--- src/rtl/ws281x_rx.sv ---
// WS281x single-wire NRZ receiver: measures high-pulse widths, decodes bits and
// assembles 24-bit GRB pixels (MSB first) onto a valid/ready stream.
module ws281x_rx #(
  parameter int unsigned SysClkFreq    = 30_000_000,
  parameter int unsigned MinHighCycles = 3,
  parameter int unsigned ThreshCycles  = 18,
  parameter int unsigned MaxHighCycles = 36,
  parameter int unsigned ResetCycles   = 1500,
  parameter int unsigned CntW          = $clog2(ResetCycles + 1)
) (
  input  logic        clk_sys,
  input  logic        rst_sys_n,
  input  logic        enable_i,
  input  logic        ws281x_din_i,
  output logic [23:0] data_o,
  output logic        data_valid_o,
  input  logic        data_ready_i,
  output logic        data_first_o,
  output logic        idle_o,
  output logic        bit_err_o,
  output logic        overflow_o
);

  localparam int unsigned PixW    = 24;
  localparam int unsigned BitCntW = $clog2(PixW + 1);

  typedef enum logic [1:0] {StSync, StIdle, StHigh, StLow} state_e;

  // Pulse classification only makes sense for ordered thresholds.
  if (SysClkFreq == 0 || MinHighCycles >= ThreshCycles || ThreshCycles > MaxHighCycles ||
      MaxHighCycles >= ResetCycles) begin : g_param_check
    $error("ws281x_rx: inconsistent timing parameters");
  end

  state_e               state_q, state_d;
  logic                 din_s1_q, din_s2_q, din_prev_q;
  logic [CntW-1:0]      cnt_q, cnt_d;
  logic [BitCntW-1:0]   bitcnt_q, bitcnt_d;
  logic [PixW-1:0]      shift_q, shift_d;
  logic [PixW-1:0]      data_q, data_d;
  logic                 first_q, first_d;
  logic                 valid_q, valid_d;
  logic                 dfirst_q, dfirst_d;
  logic                 idle_q, idle_d;
  logic                 bit_err_q, bit_err_d;
  logic                 ovf_q, ovf_d;
  logic                 rise, fall, bit_val, pix_done;

  always_comb begin
    rise      = din_s2_q & ~din_prev_q;
    fall      = ~din_s2_q & din_prev_q;
    bit_val   = (cnt_q >= CntW'(ThreshCycles));
    pix_done  = 1'b0;
    state_d   = state_q;
    bitcnt_d  = bitcnt_q;
    shift_d   = shift_q;
    first_d   = first_q;
    data_d    = data_q;
    dfirst_d  = dfirst_q;
    valid_d   = valid_q & ~data_ready_i;
    bit_err_d = 1'b0;
    ovf_d     = 1'b0;

    // Pulse width counter: restarts on every edge, saturates at all-ones.
    if (rise || fall) begin
      cnt_d = CntW'(1);
    end else if (cnt_q != {CntW{1'b1}}) begin
      cnt_d = cnt_q + CntW'(1);
    end else begin
      cnt_d = cnt_q;
    end

    if (!enable_i) begin
      state_d  = StSync;
      shift_d  = '0;
      bitcnt_d = '0;
      valid_d  = 1'b0;
    end else begin
      unique case (state_q)
        StSync: begin
          shift_d  = '0;
          bitcnt_d = '0;
          if (!din_s2_q && cnt_q >= CntW'(ResetCycles)) begin
            state_d = StIdle;
            first_d = 1'b1;
          end
        end
        StIdle: begin
          if (rise) state_d = StHigh;
        end
        StHigh: begin
          if (fall && cnt_q < CntW'(MinHighCycles)) begin
            bit_err_d = 1'b1;
            bitcnt_d  = '0;
            state_d   = StSync;
          end else if (cnt_q > CntW'(MaxHighCycles)) begin
            bit_err_d = 1'b1;
            state_d   = StSync;
          end else if (fall) begin
            // Bits land MSB first; position is indexed by the running bit count.
            shift_d[BitCntW'(PixW - 1) - bitcnt_q] = bit_val;
            state_d = StLow;
            if (bitcnt_q == BitCntW'(PixW - 1)) begin
              bitcnt_d = '0;
              pix_done = 1'b1;
            end else begin
              bitcnt_d = bitcnt_q + BitCntW'(1);
            end
          end
        end
        StLow: begin
          if (rise) begin
            state_d = StHigh;
          end else if (cnt_q >= CntW'(ResetCycles)) begin
            bit_err_d = (bitcnt_q != '0);
            bitcnt_d  = '0;
            shift_d   = '0;
            first_d   = 1'b1;
            state_d   = StIdle;
          end
        end
        default: state_d = StSync;
      endcase
    end

    // A completed pixel either lands in the output slot or is dropped.
    if (pix_done) begin
      first_d = 1'b0;
      if (!valid_q || data_ready_i) begin
        data_d   = shift_d;
        dfirst_d = first_q;
        valid_d  = 1'b1;
      end else begin
        ovf_d = 1'b1;
      end
    end

    idle_d = (state_d == StIdle);
  end

  always_ff @(posedge clk_sys or negedge rst_sys_n) begin
    if (!rst_sys_n) begin
      din_s1_q   <= 1'b0;
      din_s2_q   <= 1'b0;
      din_prev_q <= 1'b0;
      state_q    <= StSync;
      cnt_q      <= '0;
      bitcnt_q   <= '0;
      shift_q    <= '0;
      first_q    <= 1'b1;
      data_q     <= '0;
      dfirst_q   <= 1'b0;
      valid_q    <= 1'b0;
      idle_q     <= 1'b0;
      bit_err_q  <= 1'b0;
      ovf_q      <= 1'b0;
    end else begin
      din_s1_q   <= ws281x_din_i;
      din_s2_q   <= din_s1_q;
      din_prev_q <= din_s2_q;
      state_q    <= state_d;
      cnt_q      <= cnt_d;
      bitcnt_q   <= bitcnt_d;
      shift_q    <= shift_d;
      first_q    <= first_d;
      data_q     <= data_d;
      dfirst_q   <= dfirst_d;
      valid_q    <= valid_d;
      idle_q     <= idle_d;
      bit_err_q  <= bit_err_d;
      ovf_q      <= ovf_d;
    end
  end

  assign data_o       = data_q;
  assign data_valid_o = valid_q;
  assign data_first_o = dfirst_q;
  assign idle_o       = idle_q;
  assign bit_err_o    = bit_err_q;
  assign overflow_o   = ovf_q;

endmodule

--- config.mk ---
export PLATFORM = ihp-sg13g2
export DESIGN_NAME = ws281x_rx
export DESIGN_NICKNAME = d
export VERILOG_FILES = /design/src/rtl/ws281x_rx.sv
export SDC_FILE = /design/constraint.sdc
export NUM_CORES = 1
export LEC_CHECK = 0
export BUFFER_PORTS_ARGS = -buffer_cell sg13g2_buf_1
export CORE_ASPECT_RATIO = 1.4
export CORE_MARGIN = 24
export CORE_UTILIZATION = 64
export DETAILED_ROUTE_END_ITERATION = 10
export PLACE_DENSITY = 0.87
export SKIP_LAST_GASP = 1
export SLEW_MARGIN = 25
export SYNTH_ARGS = -nofsm -noshare
export SYNTH_HDL_FRONTEND = slang
export SYNTH_SLANG_ARGS = --single-unit
--- constraint.sdc ---
create_clock -name clk_sys -period 2.36 [get_ports clk_sys]
set_input_delay 0.472 -clock clk_sys [delete_from_list [all_inputs] [get_ports clk_sys]]
set_output_delay 0.472 -clock clk_sys [all_outputs]
set_load 0.01 [all_outputs]
### After elaboration in Yosys (flattened, before gate mapping)

Index checks and enable logic that the tools add are counted.

| operators by class | value |
|---|---|
| add/sub/neg operators | 3 |
| $lt $le $gt $ge | 6 |
| eq/ne operators | 14 |
| muxes and demuxes | 52 |
| bitwise logic cells | 6 |
| reductions and logical operators | 15 |

Operators by type and width:

| cell | count |
|---|---|
| 24-bit two-way mux | 6 |
| 24-bit one-hot mux with 3 select lines | 1 |
| 5-bit two-way mux | 7 |
| 24-bit bitwise mux | 1 |
| 1-bit two-way mux | 22 |
| 11-bit two-way mux | 2 |
| 2-bit two-way mux | 8 |
| 3-bit inequality test (second input constant) | 5 |
| 5-bit one-hot mux with 3 select lines | 1 |
| 11-bit by 1-bit adder with 11-bit output (second input constant) | 1 |
| 11-bit >= comparator (second input constant) | 1 |
| 11-bit by 5-bit >= comparator with 1-bit output (second input constant) | 1 |
| 11-bit by 6-bit greater-than comparator with 1-bit output (second input constant) | 1 |
| 11-bit by 2-bit less-than comparator with 1-bit output (second input constant) | 1 |
| 11-bit inequality test (second input constant) | 1 |
| 5-bit AND reduction | 2 |
| 4-bit inequality test (second input constant) | 2 |
| 2-bit one-hot mux with 4 select lines | 1 |
| 5-bit by 6-bit less-than comparator with 1-bit output (second input constant) | 1 |
| 5-bit by 1-bit adder with 5-bit output (second input constant) | 1 |
| 1-bit demux with 5-bit select | 1 |
| 5-bit == test (second input constant) | 1 |
| 5-bit by 1-bit >= comparator with 1-bit output (second input constant) | 1 |
| 5-bit nonzero test | 1 |
| other kinds (14) | 26 |

| storage, ports and cells | value |
|---|---|
| register bits | 75 |
| bits of input ports | 5 |

### Depth between registers and ports, before layout

Gate-level depths: netlist of run 1.

| logic depth | value |
|---|---|
| word-level depth | 11 |
| depth in mapped cells | 8 |
| mapped depth without buffers | 5 |

### Worst setup path before layout of run 1

No wires, ideal clock.

| timing path | value |
|---|---|
| path kind | input-to-reg |
| from | input enable_i |
| to | register shift_q[11] |
| setup time | 0.119 ns |
| arrival | 1.204 ns |
| data required time | 2.241 ns |
| slack | 1.037 ns |
| stages | 7 |
| path buffers | 2 |
| cells stage by stage | and2_1 -> and3_1 -> buf_1 -> nor3_2 -> buf_8 -> a221oi_1 -> a21o_1 |

| between the ends | value |
|---|---|
| cells in the longest elaborated chain, start to end | 1 |

Ends and longest elaborated chain:

| item | RTL line | text |
|---|---|---|
| start: declaration | 13 | `input logic enable_i,` |
| 24-bit two-way mux | 73 | `if (!enable_i) begin` |
| via shift_d[11] | 39 | `logic [PixW-1:0] shift_q, shift_d;` |
| end signal: assignment | 164 | `shift_q <= shift_d;` |
| end: declaration | 39 |  |

The timed path passes the listed nets, and every way through them passes these cells.
A chain may end at the register's enable or synchronous reset.

### Final worst setup path of run 1

| timing path | value |
|---|---|
| from | register cnt_q[0] |
| to | register data_q[7] (netlist: data_o[7]) |

| between the ends | value |
|---|---|
| cells in the longest elaborated chain, start to end | 7 |

Ends and longest elaborated chain:

| item | RTL line | text |
|---|---|---|
| start: declaration | 37 | `logic [CntW-1:0] cnt_q, cnt_d;` |
| start signal: assignment | 162 | `cnt_q <= cnt_d;` |
| 11-bit by 5-bit >= comparator with 1-bit output | 52 | `bit_val = (cnt_q >= CntW'(ThreshCycles));` |
| 24-bit bitwise mux | 101 | `shift_d[BitCntW'(PixW - 1) - bitcnt_q] = bit_val;` |
| 24-bit two-way mux | 99 | `end else if (fall) begin` |
| 24-bit two-way mux | 96 | `end else if (cnt_q > CntW'(MaxHighCycles)) begin` |
| 24-bit two-way mux | 92 | `if (fall && cnt_q < CntW'(MinHighCycles)) begin` |
| 24-bit one-hot mux with 3 select lines | 79 | `unique case (state_q)` |
| 24-bit two-way mux | 73 |  |
| end signal: assignment | 166 | `data_q <= data_d;` |
| end: declaration | 40 | `logic [PixW-1:0] data_q, data_d;` |

Several ways; a longest one is shown, not always the timed one.

==> reports/metrics.csv, run 1 <==
metric,value,unit
outcome,finished with violations,
violations,fanout limit,
reg2regPathDepth,7,
cts-root-buf,buf_4,
clk_path_buf_depth,2,
wl_metal4,823,um
synthesis.nets,414,
min_to,din_s2_q$_DFF_PN0_,
grt_pass1_vias,3110,
tightestPinTransition,0.4299,ns
wl,12450,um
overflow,0,
required,2.57,ns
slowest_stage,nand2b_1,
power.switching,384.1,uW
numCtsBuffers,17,
max_freq,577.1,MHz
dpl.hpwl,9609,um
cts_tree,built,
clock_sinks,75,
rsz0062_at_grt,false,
combPwrFrac,2.4,%
taps,0,
p_leak,228.9,nW
critical_path_class,reg -> reg,
hold_path.class,reg -> reg,
ys_warn_count,1,
start_util,66.60,%
grt_use_total,7.341,%
netlist.area_leader.share,51.09,%
vias,3239,
clkPwrFrac,31.9,%
synth_cells,409,
start_kind,register,
synth.distinct_cells,36,
die_area,23860,um^2
synth.yosys.seq_area_share,51.09,%
fin_crit,1.733,ns
r2r_slack,0.63,ns
drive_gt1_share,6.992,%
cp_top_family,simple AND/OR/NAND/NOR gates,
grt_pass1_wl,20090,um
remaining_drc_errors,0,
wl_metal3,4596,um
drv_fanout,1,
seqPwrFrac,65.6,%
finalSetupViolCount,0,
cts-resized-gates,0,
die_w,137.6,um
fillCellCount,503,
via_per_inst,6.862,
tns,0,ns
post_drt_wl_per_cell,26.37,um
drv_cap,0,
fin_nets,474,
die_y,173.4,um
power_density,341.7,nW/um^2
n_antenna_cell,0,
cp-end-kind,register,
netSwitchingFraction,14.49,%
critPathBufInv,2,
io_buffers,33,
p_int,2.266,mW
clkTransAtPathRegs,0.03,ns
crit_chain,or2_1 -> a22oi_1 -> buf_1 -> nand4_1 -> nand2b_1 -> buf_1 -> mux2_1,
htree_levels,4,
vdd_ir_drop_max,0.003694,V
cts_setup_buffers,0,
avgSynthCellArea,17.59,um^2
slew_viol_final,0,
r2r_start,cnt_q[0]$_DFFE_PN0P_,
holdCritStartpoint,din_s1_q$_DFF_PN0_,
drtPass1Iterations,4,
finalClockSkew,0.003789,ns
clkLatencyLatePin,0.33,ns
grt_max_degree,17,
metal2_length,7028,um
path_max_fanout,8,
io-pin-count,34,
synth_top_flop_cell,dfrbpq_1,
pre_cts_ws,0.6515,ns
timing.hold.ws,0.2020,ns
ys_ff_latch,75,
yosys-top-cells-area,"dfrbpq_1 51%, mux2_1 5.0%, o21ai_1 4.0%, nand2_1 3.9%, a21o_1 3.7%",
fin_ws,0.6272,ns
ctsHoldBuffers,0,
synth_area,7192,um^2
placementRows,32,
cpPeakStageDelay,0.24,ns
finalCritPeriodShare,73.42,%
drt_iter0_drc,253,
hold_depth,0,
ant_nets,0,
gp_congestion,0.4957,
timing.rr.end,data_o[7]$_DFFE_PN0P_,
worst-endpoint-arrival,1.95,ns
area_growth,7.820,%
antenna_found_initial,0,
synth_top_area_cell,dfrbpq_1,
hold_viol_final,0,
worst_path_most_repeated_cell,buf_1,
core,10800,um^2
relSlewSlack,82.86,%
==> stage by stage <==
step                      cell area, um^2  util, %  power, mW  instances
after floorplan                      7192        -      1.795        409
after global placement               7336    67.93      1.818        450
after detailed placement             7336    67.93      1.821        450
after CTS                            7755    71.81      2.665        472
after global routing                 7755    71.81      2.727        472
final                                7755    71.81      2.650        472
==> state kept, by name, indices dropped and copies added, names as in the netlist, 2 cells and up <==
name,cells
state_q,2
shift_q,24
bitcnt_q,5
cnt_q,11
data_o,24
==> kinds of logic after synthesis <==
kind of cell | count (synthesis) | synth area share, %
DFF | 75 | 51.09
xor gates and xnor gates | 4 | 0.8073
and+or+nand+nor | 183 | 24.22
muxes | 20 | 5.045
AOI/OAI and AO/OA | 84 | 12.79
buffers and inverters | 43 | 6.055
==> how the worst max path moves through the flow <==
stage                          from               endpoint  slack, ns  depth (start not counted)
2_1_floorplan              enable_i  shift_q[11]$_DFF_PN0_       1.04                          7
3_3_place_gp               enable_i   shift_q[7]$_DFF_PN0_       0.75                          7
3_5_place_dp               enable_i  shift_q[11]$_DFF_PN0_       0.65                          7
4_1_cts        cnt_q[0]$_DFFE_PN0P_  data_o[7]$_DFFE_PN0P_       0.65                          7
5_1_grt        cnt_q[0]$_DFFE_PN0P_  data_o[7]$_DFFE_PN0P_       0.50                          7
6_report       cnt_q[0]$_DFFE_PN0P_  data_o[7]$_DFFE_PN0P_       0.63                          7
==> per-layer routing <==
metal | GRT usage (%) | vias up | part of all wire, %
Metal3 | 9.333 | 125 | 37
Metal1 | - | 1636 | -
Metal2 | 21.02 | 1478 | 56
Metal5 | 0 | - | 0
Metal4 | 0.4954 | 0 | 6.6
==> synth_stat cells, drive strengths merged (6+ instances only) <==
cell / number
a21o: 21
a21oi: 16
a221oi: 12
and2: 23
and3: 9
and4: 6
buf: 24
dfrbpq: 75
inv: 19
mux2: 20
nand2: 40
nand2b: 9
nand3: 27
nand4: 16
nor2: 16
nor2b: 6
nor3: 14
nor4: 8
o21ai: 32
or2: 6
==> area by class of cell <==
type                       count  area, um^2  area share (%)
clock buffer                  17       391.9           5.054
clock inverter                 5       27.22          0.3510
inverter                      19       103.4           1.334
multi-input combinational    291        3083           39.75
sequential                    75        3674           47.38
timing repair buffer          65       475.4           6.130
==> cell usage in the layout, fill, tap and decap left out, types with 9 or more instances in the layout <==
master    count
nand4_1      16
buf_1        63
nor2_1       14
a21oi_1      14
buf_8        16
a221oi_1     12
and3_1        9
inv_1        24
nor3_1       10
dfrbpq_1     75
nand2_1      39
mux2_1       20
and2_1       21
o21ai_1      32
nand3_1      27
a21o_1       21
==> power groups by stage <==
stage	registers (mW)	logic [mW]	clock network (mW)
finish	1.74	0.0640	0.846
global route	1.74	0.0720	0.915
CTS	1.74	0.0643	0.861
detailed placement	1.76	0.0639	0
global placement	1.76	0.0615	0
floorplan	1.76	0.0390	0
==> worst register-to-register path, stage delays in order (launching register included) <==
cell      delay, ns
dfrbpq_1       0.22
or2_1          0.15
a22oi_1        0.20
buf_1          0.20
nand4_1        0.21
nand2b_1       0.24
buf_1          0.22
mux2_1         0.18
Power figures use the tool's default switching activity.
==> inputs of run 2 (changes only) <==
--- a/config.mk
+++ b/config.mk
@@ -5,12 +5,13 @@
 export SDC_FILE = /design/constraint.sdc
 export NUM_CORES = 1
 export LEC_CHECK = 0
+export ABC_AREA = 1
 export BUFFER_PORTS_ARGS = -buffer_cell sg13g2_buf_1
 export CORE_ASPECT_RATIO = 1.4
 export CORE_MARGIN = 24
-export CORE_UTILIZATION = 64
+export CORE_UTILIZATION = 53
 export DETAILED_ROUTE_END_ITERATION = 10
-export PLACE_DENSITY = 0.87
+export PLACE_DENSITY = 0.77
 export SKIP_LAST_GASP = 1
 export SLEW_MARGIN = 25
 export SYNTH_ARGS = -nofsm -noshare
==> constraint.sdc (replaced) <==
create_clock -name clk_sys -period 1.5 [get_ports clk_sys]
set_input_delay 0.3 -clock clk_sys [delete_from_list [all_inputs] [get_ports clk_sys]]
set_output_delay 0.3 -clock clk_sys [all_outputs]
set_load 0.01 [all_outputs]
==> reports/metrics.csv, run 2 <==
metric,value,unit,change
clkTransAtPathRegs,0.03,ns,about the same
cts_tree,built,,
io-pin-count,34,,unchanged
placementRows,35,,+9.4%
crit_chain,inv_4 -> nand2_1 -> nor2_1 -> nor2_1 -> nand3_1 -> buf_2 -> inv_4 -> nand3_1 -> nor2_2 -> inv_4 -> buf_8 -> nand2_1 -> nand2_1,,
outcome,finished with violations,,
htree_levels,4,,unchanged
ys_warn_count,1,,unchanged
timing.hold.ws,0.05357,ns,-0.1484 ns
tns,0,ns,unchanged
drive_gt1_share,12.39,%,+5.4 points
grt_pass1_vias,3292,,+5.9%
cts-root-buf,buf_4,,
core,12760,um^2,+18%
slew_viol_final,0,,unchanged
die_w,144.9,um,+5.3%
synth_top_flop_cell,dfrbpq_1,,
ant_nets,0,,unchanged
cp-end-kind,register,,
grt_pass1_wl,20420,um,+1.6%
finalCritPeriodShare,97.78,%,+24 points
synth_cells,477,,+17%
max_freq,681.8,MHz,+18%
wl,12890,um,+3.6%
drv_cap,0,,unchanged
synth.yosys.seq_area_share,52.75,%,+1.7 points
taps,0,,unchanged
slowest_stage,dfrbpq_2,,
cpPeakStageDelay,0.22,ns,-0.02 ns
tightestPinTransition,0.2537,ns,-0.1761 ns
die_area,26610,um^2,+12%
drv_fanout,1,,unchanged
power_density,511.1,nW/um^2,+50%
utilization,64.35,%,-7.5 points
hold_path.class,in -> reg,,
synthesis.nets,482,,+16%
synthTopCellsByCount,"158 x nand2_1, 75 x dfrbpq_1, 55 x nand3_1",,
avgSynthCellArea,14.60,um^2,-17%
fin_crit,1.467,ns,-0.2661 ns
grt_max_degree,17,,unchanged
gp_congestion,0.4820,,-2.8%
fin_nets,591,,+25%
drtPass1Iterations,4,,unchanged
worst-endpoint-arrival,1.67,ns,-0.28 ns
numCtsBuffers,17,,unchanged
violations,fanout limit,,
drt_iter0_drc,221,,-13%
yosys-top-cells-area,"dfrbpq_1 53%, nand2_1 16%, nand3_1 7.2%, nor2_1 3.5%, nand2b_1 3.3%",,
finalSetupViolCount,0,,unchanged
rsz0062_at_grt,true,,
antenna_found_initial,0,,unchanged
yosysMostFrequentCell,nand2_1,,
post_drt_wl_per_cell,21.89,um,-17%
vias,3491,,+7.8%
fin_ws,0.03330,ns,-0.5939 ns
n_antenna_cell,0,,unchanged
overflow,0,,unchanged
hold_viol_final,0,,unchanged
via_per_inst,5.927,,-14%
power,4.198,mW,+58%
netlist.area_leader.share,52.75,%,+1.7 points
p_leak,323.4,nW,+41%
ys_ff_latch,75,,unchanged
start_util,54.57,%,-12 points
path_max_fanout,8,,unchanged
relSlewSlack,89.88,%,+7.0 points
finalClockSkew,0.005545,ns,+0.001756 ns
final_common_cell,nand2_1,,
clk_path_buf_depth,2,,unchanged
synth.distinct_cells,24,,-33%
grt_use_total,6.711,%,-0.63 points
mostFrequentLayoutCells,"152 x nand2_1, 83 x buf_1, 68 x dfrbpq_1, 55 x nand3_1, 32 x inv_1",,
io_buffers,33,,unchanged
remaining_drc_errors,0,,unchanged
synth_area,6965,um^2,-3.2%
area_growth,17.92,%,
start_kind,register,,
clkLatencyLatePin,0.33,ns,about the same
vdd_ir_drop_max,0.004720,V,+28%
pre_cts_ws,0.01767,ns,-0.6339 ns
clock_sinks,75,,unchanged
critical_path_class,reg -> reg,,
synth_top_area_cell,dfrbpq_1,,
dpl.hpwl,9793,um,+1.9%
required,1.71,ns,-0.86 ns
die_y,183.6,um,+5.9%
-- run 2: cell types whose count changed in the layout (fill, tap and decap cells not counted), sizes merged, moves of 17 or more --
| cell | change |
|---|---|
| nand2 | +119 |
| buf | +42 |
| nand3 | +28 |
| nor2 | +23 |
| and2 | -22 |
| mux2 | -20 |
| a21o | -17 |
-- run 2: area by class of cell --
type                       instances  area, um^2
sequential                        75        3687
timing repair buffer             107       929.0
clock inverter                     5       27.22
fill                             675        4551
inverter                          33       201.4
multi-input combinational        352        2977
clock buffer                      17       391.9
-- run 2: critical path: cells and delay by family, from the launching register on --
family | cells | cell delay (ns)
simple gates | 8 | 0.70
buf+inv | 5 | 0.42
flops | 1 | 0.22
-- run 2: per-layer routing --
layer   global-route usage, %  part of all wire [%]  wire length, um
Metal2                  19.32                    59             7554
Metal3                  8.880                    36             4622
Metal4                      0                   5.5              709
Metal5                      0                 0.039                5
-- run 2: timing repair --
action,in CTS,in global routing
setup buffers,2,11
hold endpoints to repair,0,0
hold buffers,0,0
pin swaps,1,11
resized for setup,0,35
setup endpoints to repair,1,47
-- run 2: stage by stage --
step	area, um^2	cells
2_1_floorplan	6965	477
3_3_place_gp	7571	555
3_5_place_dp	7571	555
4_1_cts	8005	579
5_1_grt	8214	589
6_report	8214	589
-- run 2: final timing paths --
path | slack (ns) | cells after the start | endpoint | startpoint
setup / recovery | 0.03 | 13 | data_o[2]$_DFFE_PN0P_ | cnt_q[6]$_DFFE_PN0P_
hold / removal | 0.05 | 1 | din_s1_q$_DFF_PN0_ | ws281x_din_i
setup reg to reg | 0.03 | 13 | data_o[2]$_DFFE_PN0P_ | cnt_q[6]$_DFFE_PN0P_
hold reg to reg | 0.20 | 0 | din_s2_q$_DFF_PN0_ | din_s1_q$_DFF_PN0_
max in group asynchronous | 0.80 | 3 | shift_q[1]$_DFF_PN0_ | rst_sys_n
min in group asynchronous | 0.31 | 1 | cnt_q[2]$_DFFE_PN0P_ | rst_sys_n
-- run 2: logic make-up after synthesis --
kind of cell           Yosys count  synth area share [%]
buffers and inverters           50                 5.184
AO/OA/AOI/OAI                   34                 4.739
AND/OR/NAND/NOR                317                 37.12
XOR/XNOR                         1                0.2084
flip-flops                      75                 52.75
-- run 2: power by group --
group	total [mW]	switching, mW	internal (mW)
Combinational	0.122	0.0800	0.0424
Clock	1.34	0.527	0.812
Sequential	2.74	0.0118	2.72
==> inputs of run 3 (changes only) <==
--- a/config.mk
+++ b/config.mk
@@ -7,10 +7,12 @@
 export LEC_CHECK = 0
 export ABC_AREA = 1
 export BUFFER_PORTS_ARGS = -buffer_cell sg13g2_buf_1
+export CAP_MARGIN = 20
 export CORE_ASPECT_RATIO = 1.4
 export CORE_MARGIN = 24
 export CORE_UTILIZATION = 53
 export DETAILED_ROUTE_END_ITERATION = 10
+export HOLD_SLACK_MARGIN = 0.06
 export PLACE_DENSITY = 0.77
 export SKIP_LAST_GASP = 1
 export SLEW_MARGIN = 25
==> reports/metrics.csv, run 3 (synthesis gave the netlist of run 2 again) <==
metric,value,unit,change
slowest_stage,dfrbpq_2,,
violations,fanout limit,,
power_density,510.0,nW/um^2,-0.22%
drive_gt1_share,12.37,%,-0.021 points
clkLatencyLatePin,0.33,ns,about the same
ant_nets,0,,unchanged
via_per_inst,5.971,,+0.75%
fin_nets,592,,+0.17%
final_common_cell,nand2_1,,
die_y,183.6,um,unchanged
wl,12930,um,+0.28%
start_kind,register,,
relSlewSlack,89.79,%,-0.093 points
cts-root-buf,buf_4,,
holdCritStartpoint,din_s1_q$_DFF_PN0_,,
gp_congestion,0.4820,,unchanged
clkTransAtPathRegs,0.03,ns,about the same
tightestPinTransition,0.2561,ns,+0.002326 ns
placementRows,35,,unchanged
r2r_slack,0.04,ns,about the same
max_freq,682.8,MHz,+0.15%
power,4.197,mW,about the same
post_drt_wl_per_cell,21.91,um,+0.11%
cts_tree,built,,
timing.hold.ws,0.1998,ns,+0.1463 ns
path_max_fanout,8,,unchanged
mostFrequentLayoutCells,"152 x nand2_1, 83 x buf_1, 68 x dfrbpq_1, 55 x nand3_1, 32 x inv_1",,
n_antenna_cell,0,,unchanged
critical_path_class,reg -> reg,,
grt_use_total,6.711,%,unchanged
hold_path.class,reg -> reg,,
final_cell_area,8230,um^2,+0.20%
utilization,64.48,%,+0.13 points
taps,0,,unchanged
io-pin-count,34,,unchanged
r2r_start,cnt_q[6]$_DFFE_PN0P_,,
slew_viol_final,0,,unchanged
worst-path-stages,13,,unchanged
crit_chain,inv_4 -> nand2_1 -> nor2_1 -> nor2_1 -> nand3_1 -> buf_2 -> inv_4 -> nand3_1 -> nor2_2 -> inv_4 -> buf_8 -> nand2_1 -> nand2_1,,
regArea,3687,um^2,unchanged
htree_levels,4,,unchanged
dpl.hpwl,9793,um,unchanged
grt_pass1_wl,20420,um,unchanged
start_util,54.57,%,unchanged
drv_fanout,1,,unchanged
clk_path_buf_depth,2,,unchanged
io_buffers,33,,unchanged
finalCritPeriodShare,97.64,%,-0.14 points
drtPass1Iterations,4,,unchanged
p_leak,323.0,nW,-0.12%
min_to,din_s2_q$_DFF_PN0_,,
tns,0,ns,unchanged
hold_viol_final,0,,unchanged
critPathBufInv,5,,unchanged
reg2regPathDepth,13,,unchanged
die_area,26610,um^2,unchanged
drt_iter0_drc,216,,-2.3%
antenna_found_initial,0,,unchanged
hold_depth,0,,-1
cpPeakStageDelay,0.22,ns,about the same
worst-endpoint-arrival,1.67,ns,about the same
vdd_ir_drop_max,0.004732,V,+0.26%
overflow,0,,unchanged
fillCellCount,673,,-0.30%
drv_cap,0,,unchanged
rsz0062_at_grt,true,,
remaining_drc_errors,0,,unchanged
required,1.71,ns,about the same
vias,3523,,+0.92%
area_growth,18.16,%,
fin_crit,1.465,ns,-0.002150 ns
cp_top_family,simple AND/OR/NAND/NOR gates,,
finalClockSkew,0.003559,ns,-0.001986 ns
grt_max_degree,17,,unchanged
clock_sinks,75,,unchanged
grt_pass1_vias,3295,,+0.091%
place_area,7571,um^2,unchanged
outcome,finished with violations,,
multiInputGateArea,2977,um^2,unchanged
cp-end-kind,register,,
timing.rr.end,data_o[2]$_DFFE_PN0P_,,
die_w,144.9,um,unchanged
core,12760,um^2,unchanged
finalSetupViolCount,0,,unchanged
numCtsBuffers,17,,unchanged
-- run 3: cell types whose count changed in the layout (fill, tap and decap cells not counted), sizes merged --
cell and delta:
dlygate4sd3 +1
-- run 3: worst max-delay path by stage --
stage / to / slack (ns) / from
2_1_floorplan: data_o[20]$_DFFE_PN0P_ / 0.15 / cnt_q[6]$_DFFE_PN0P_
3_3_place_gp: data_o[8]$_DFFE_PN0P_ / 0.06 / cnt_q[6]$_DFFE_PN0P_
3_5_place_dp: data_o[1]$_DFFE_PN0P_ / 0.02 / cnt_q[6]$_DFFE_PN0P_
4_1_cts: bitcnt_q[4]$_DFFE_PN0P_ / 0.002 / cnt_q[6]$_DFFE_PN0P_
5_1_grt: data_o[9]$_DFFE_PN0P_ / -0.05 / cnt_q[6]$_DFFE_PN0P_
6_report: data_o[2]$_DFFE_PN0P_ / 0.04 / cnt_q[6]$_DFFE_PN0P_
-- run 3: per-stage QoR --
stage	cells	worst slack (ns)
finish	590	0.03545
global route	590	-0.05417
CTS	580	0.001933
detailed placement	555	0.01767
global placement	555	0.06313
floorplan	477	0.1511
-- run 3: layout make-up --
type / instances / share of cell area [%]
Multi-Input combinational cell: 352 / 36.18
Sequential cell: 75 / 44.80
Inverter: 33 / 2.447
Timing Repair Buffer: 108 / 11.49
Clock inverter: 5 / 0.3307
Clock buffer: 17 / 4.762
-- run 3: timing repair --
| action | in CTS | in global routing |
|---|---|---|
| pin swaps | 1 | 11 |
| setup buffers | 2 | 11 |
| hold buffers | 1 | 0 |
| endpoints found under the setup margin | 1 | 47 |
| endpoints found under the hold margin | 1 | 0 |
| gates resized for setup | 0 | 35 |
| cloned | 0 | 0 |
-- run 3: where the power goes --
group | switching (mW) | total [mW] | internal, mW
logic | 0.0800 | 0.124 | 0.0438
clock network | 0.525 | 1.34 | 0.812
registers | 0.0118 | 2.74 | 2.72
-- run 3: metal layers --
| metal | vias up | part of all wire [%] | track usage, % | routed length (um) |
|---|---|---|---|---|
| Metal3 | 96 | 36 | 8.880 | 4641 |
| Metal5 | - | 0.12 | 0 | 15 |
| Metal2 | 1583 | 59 | 19.32 | 7609 |
| Metal4 | 2 | 5.1 | 0 | 662 |
| Metal1 | 1842 | - | - | - |
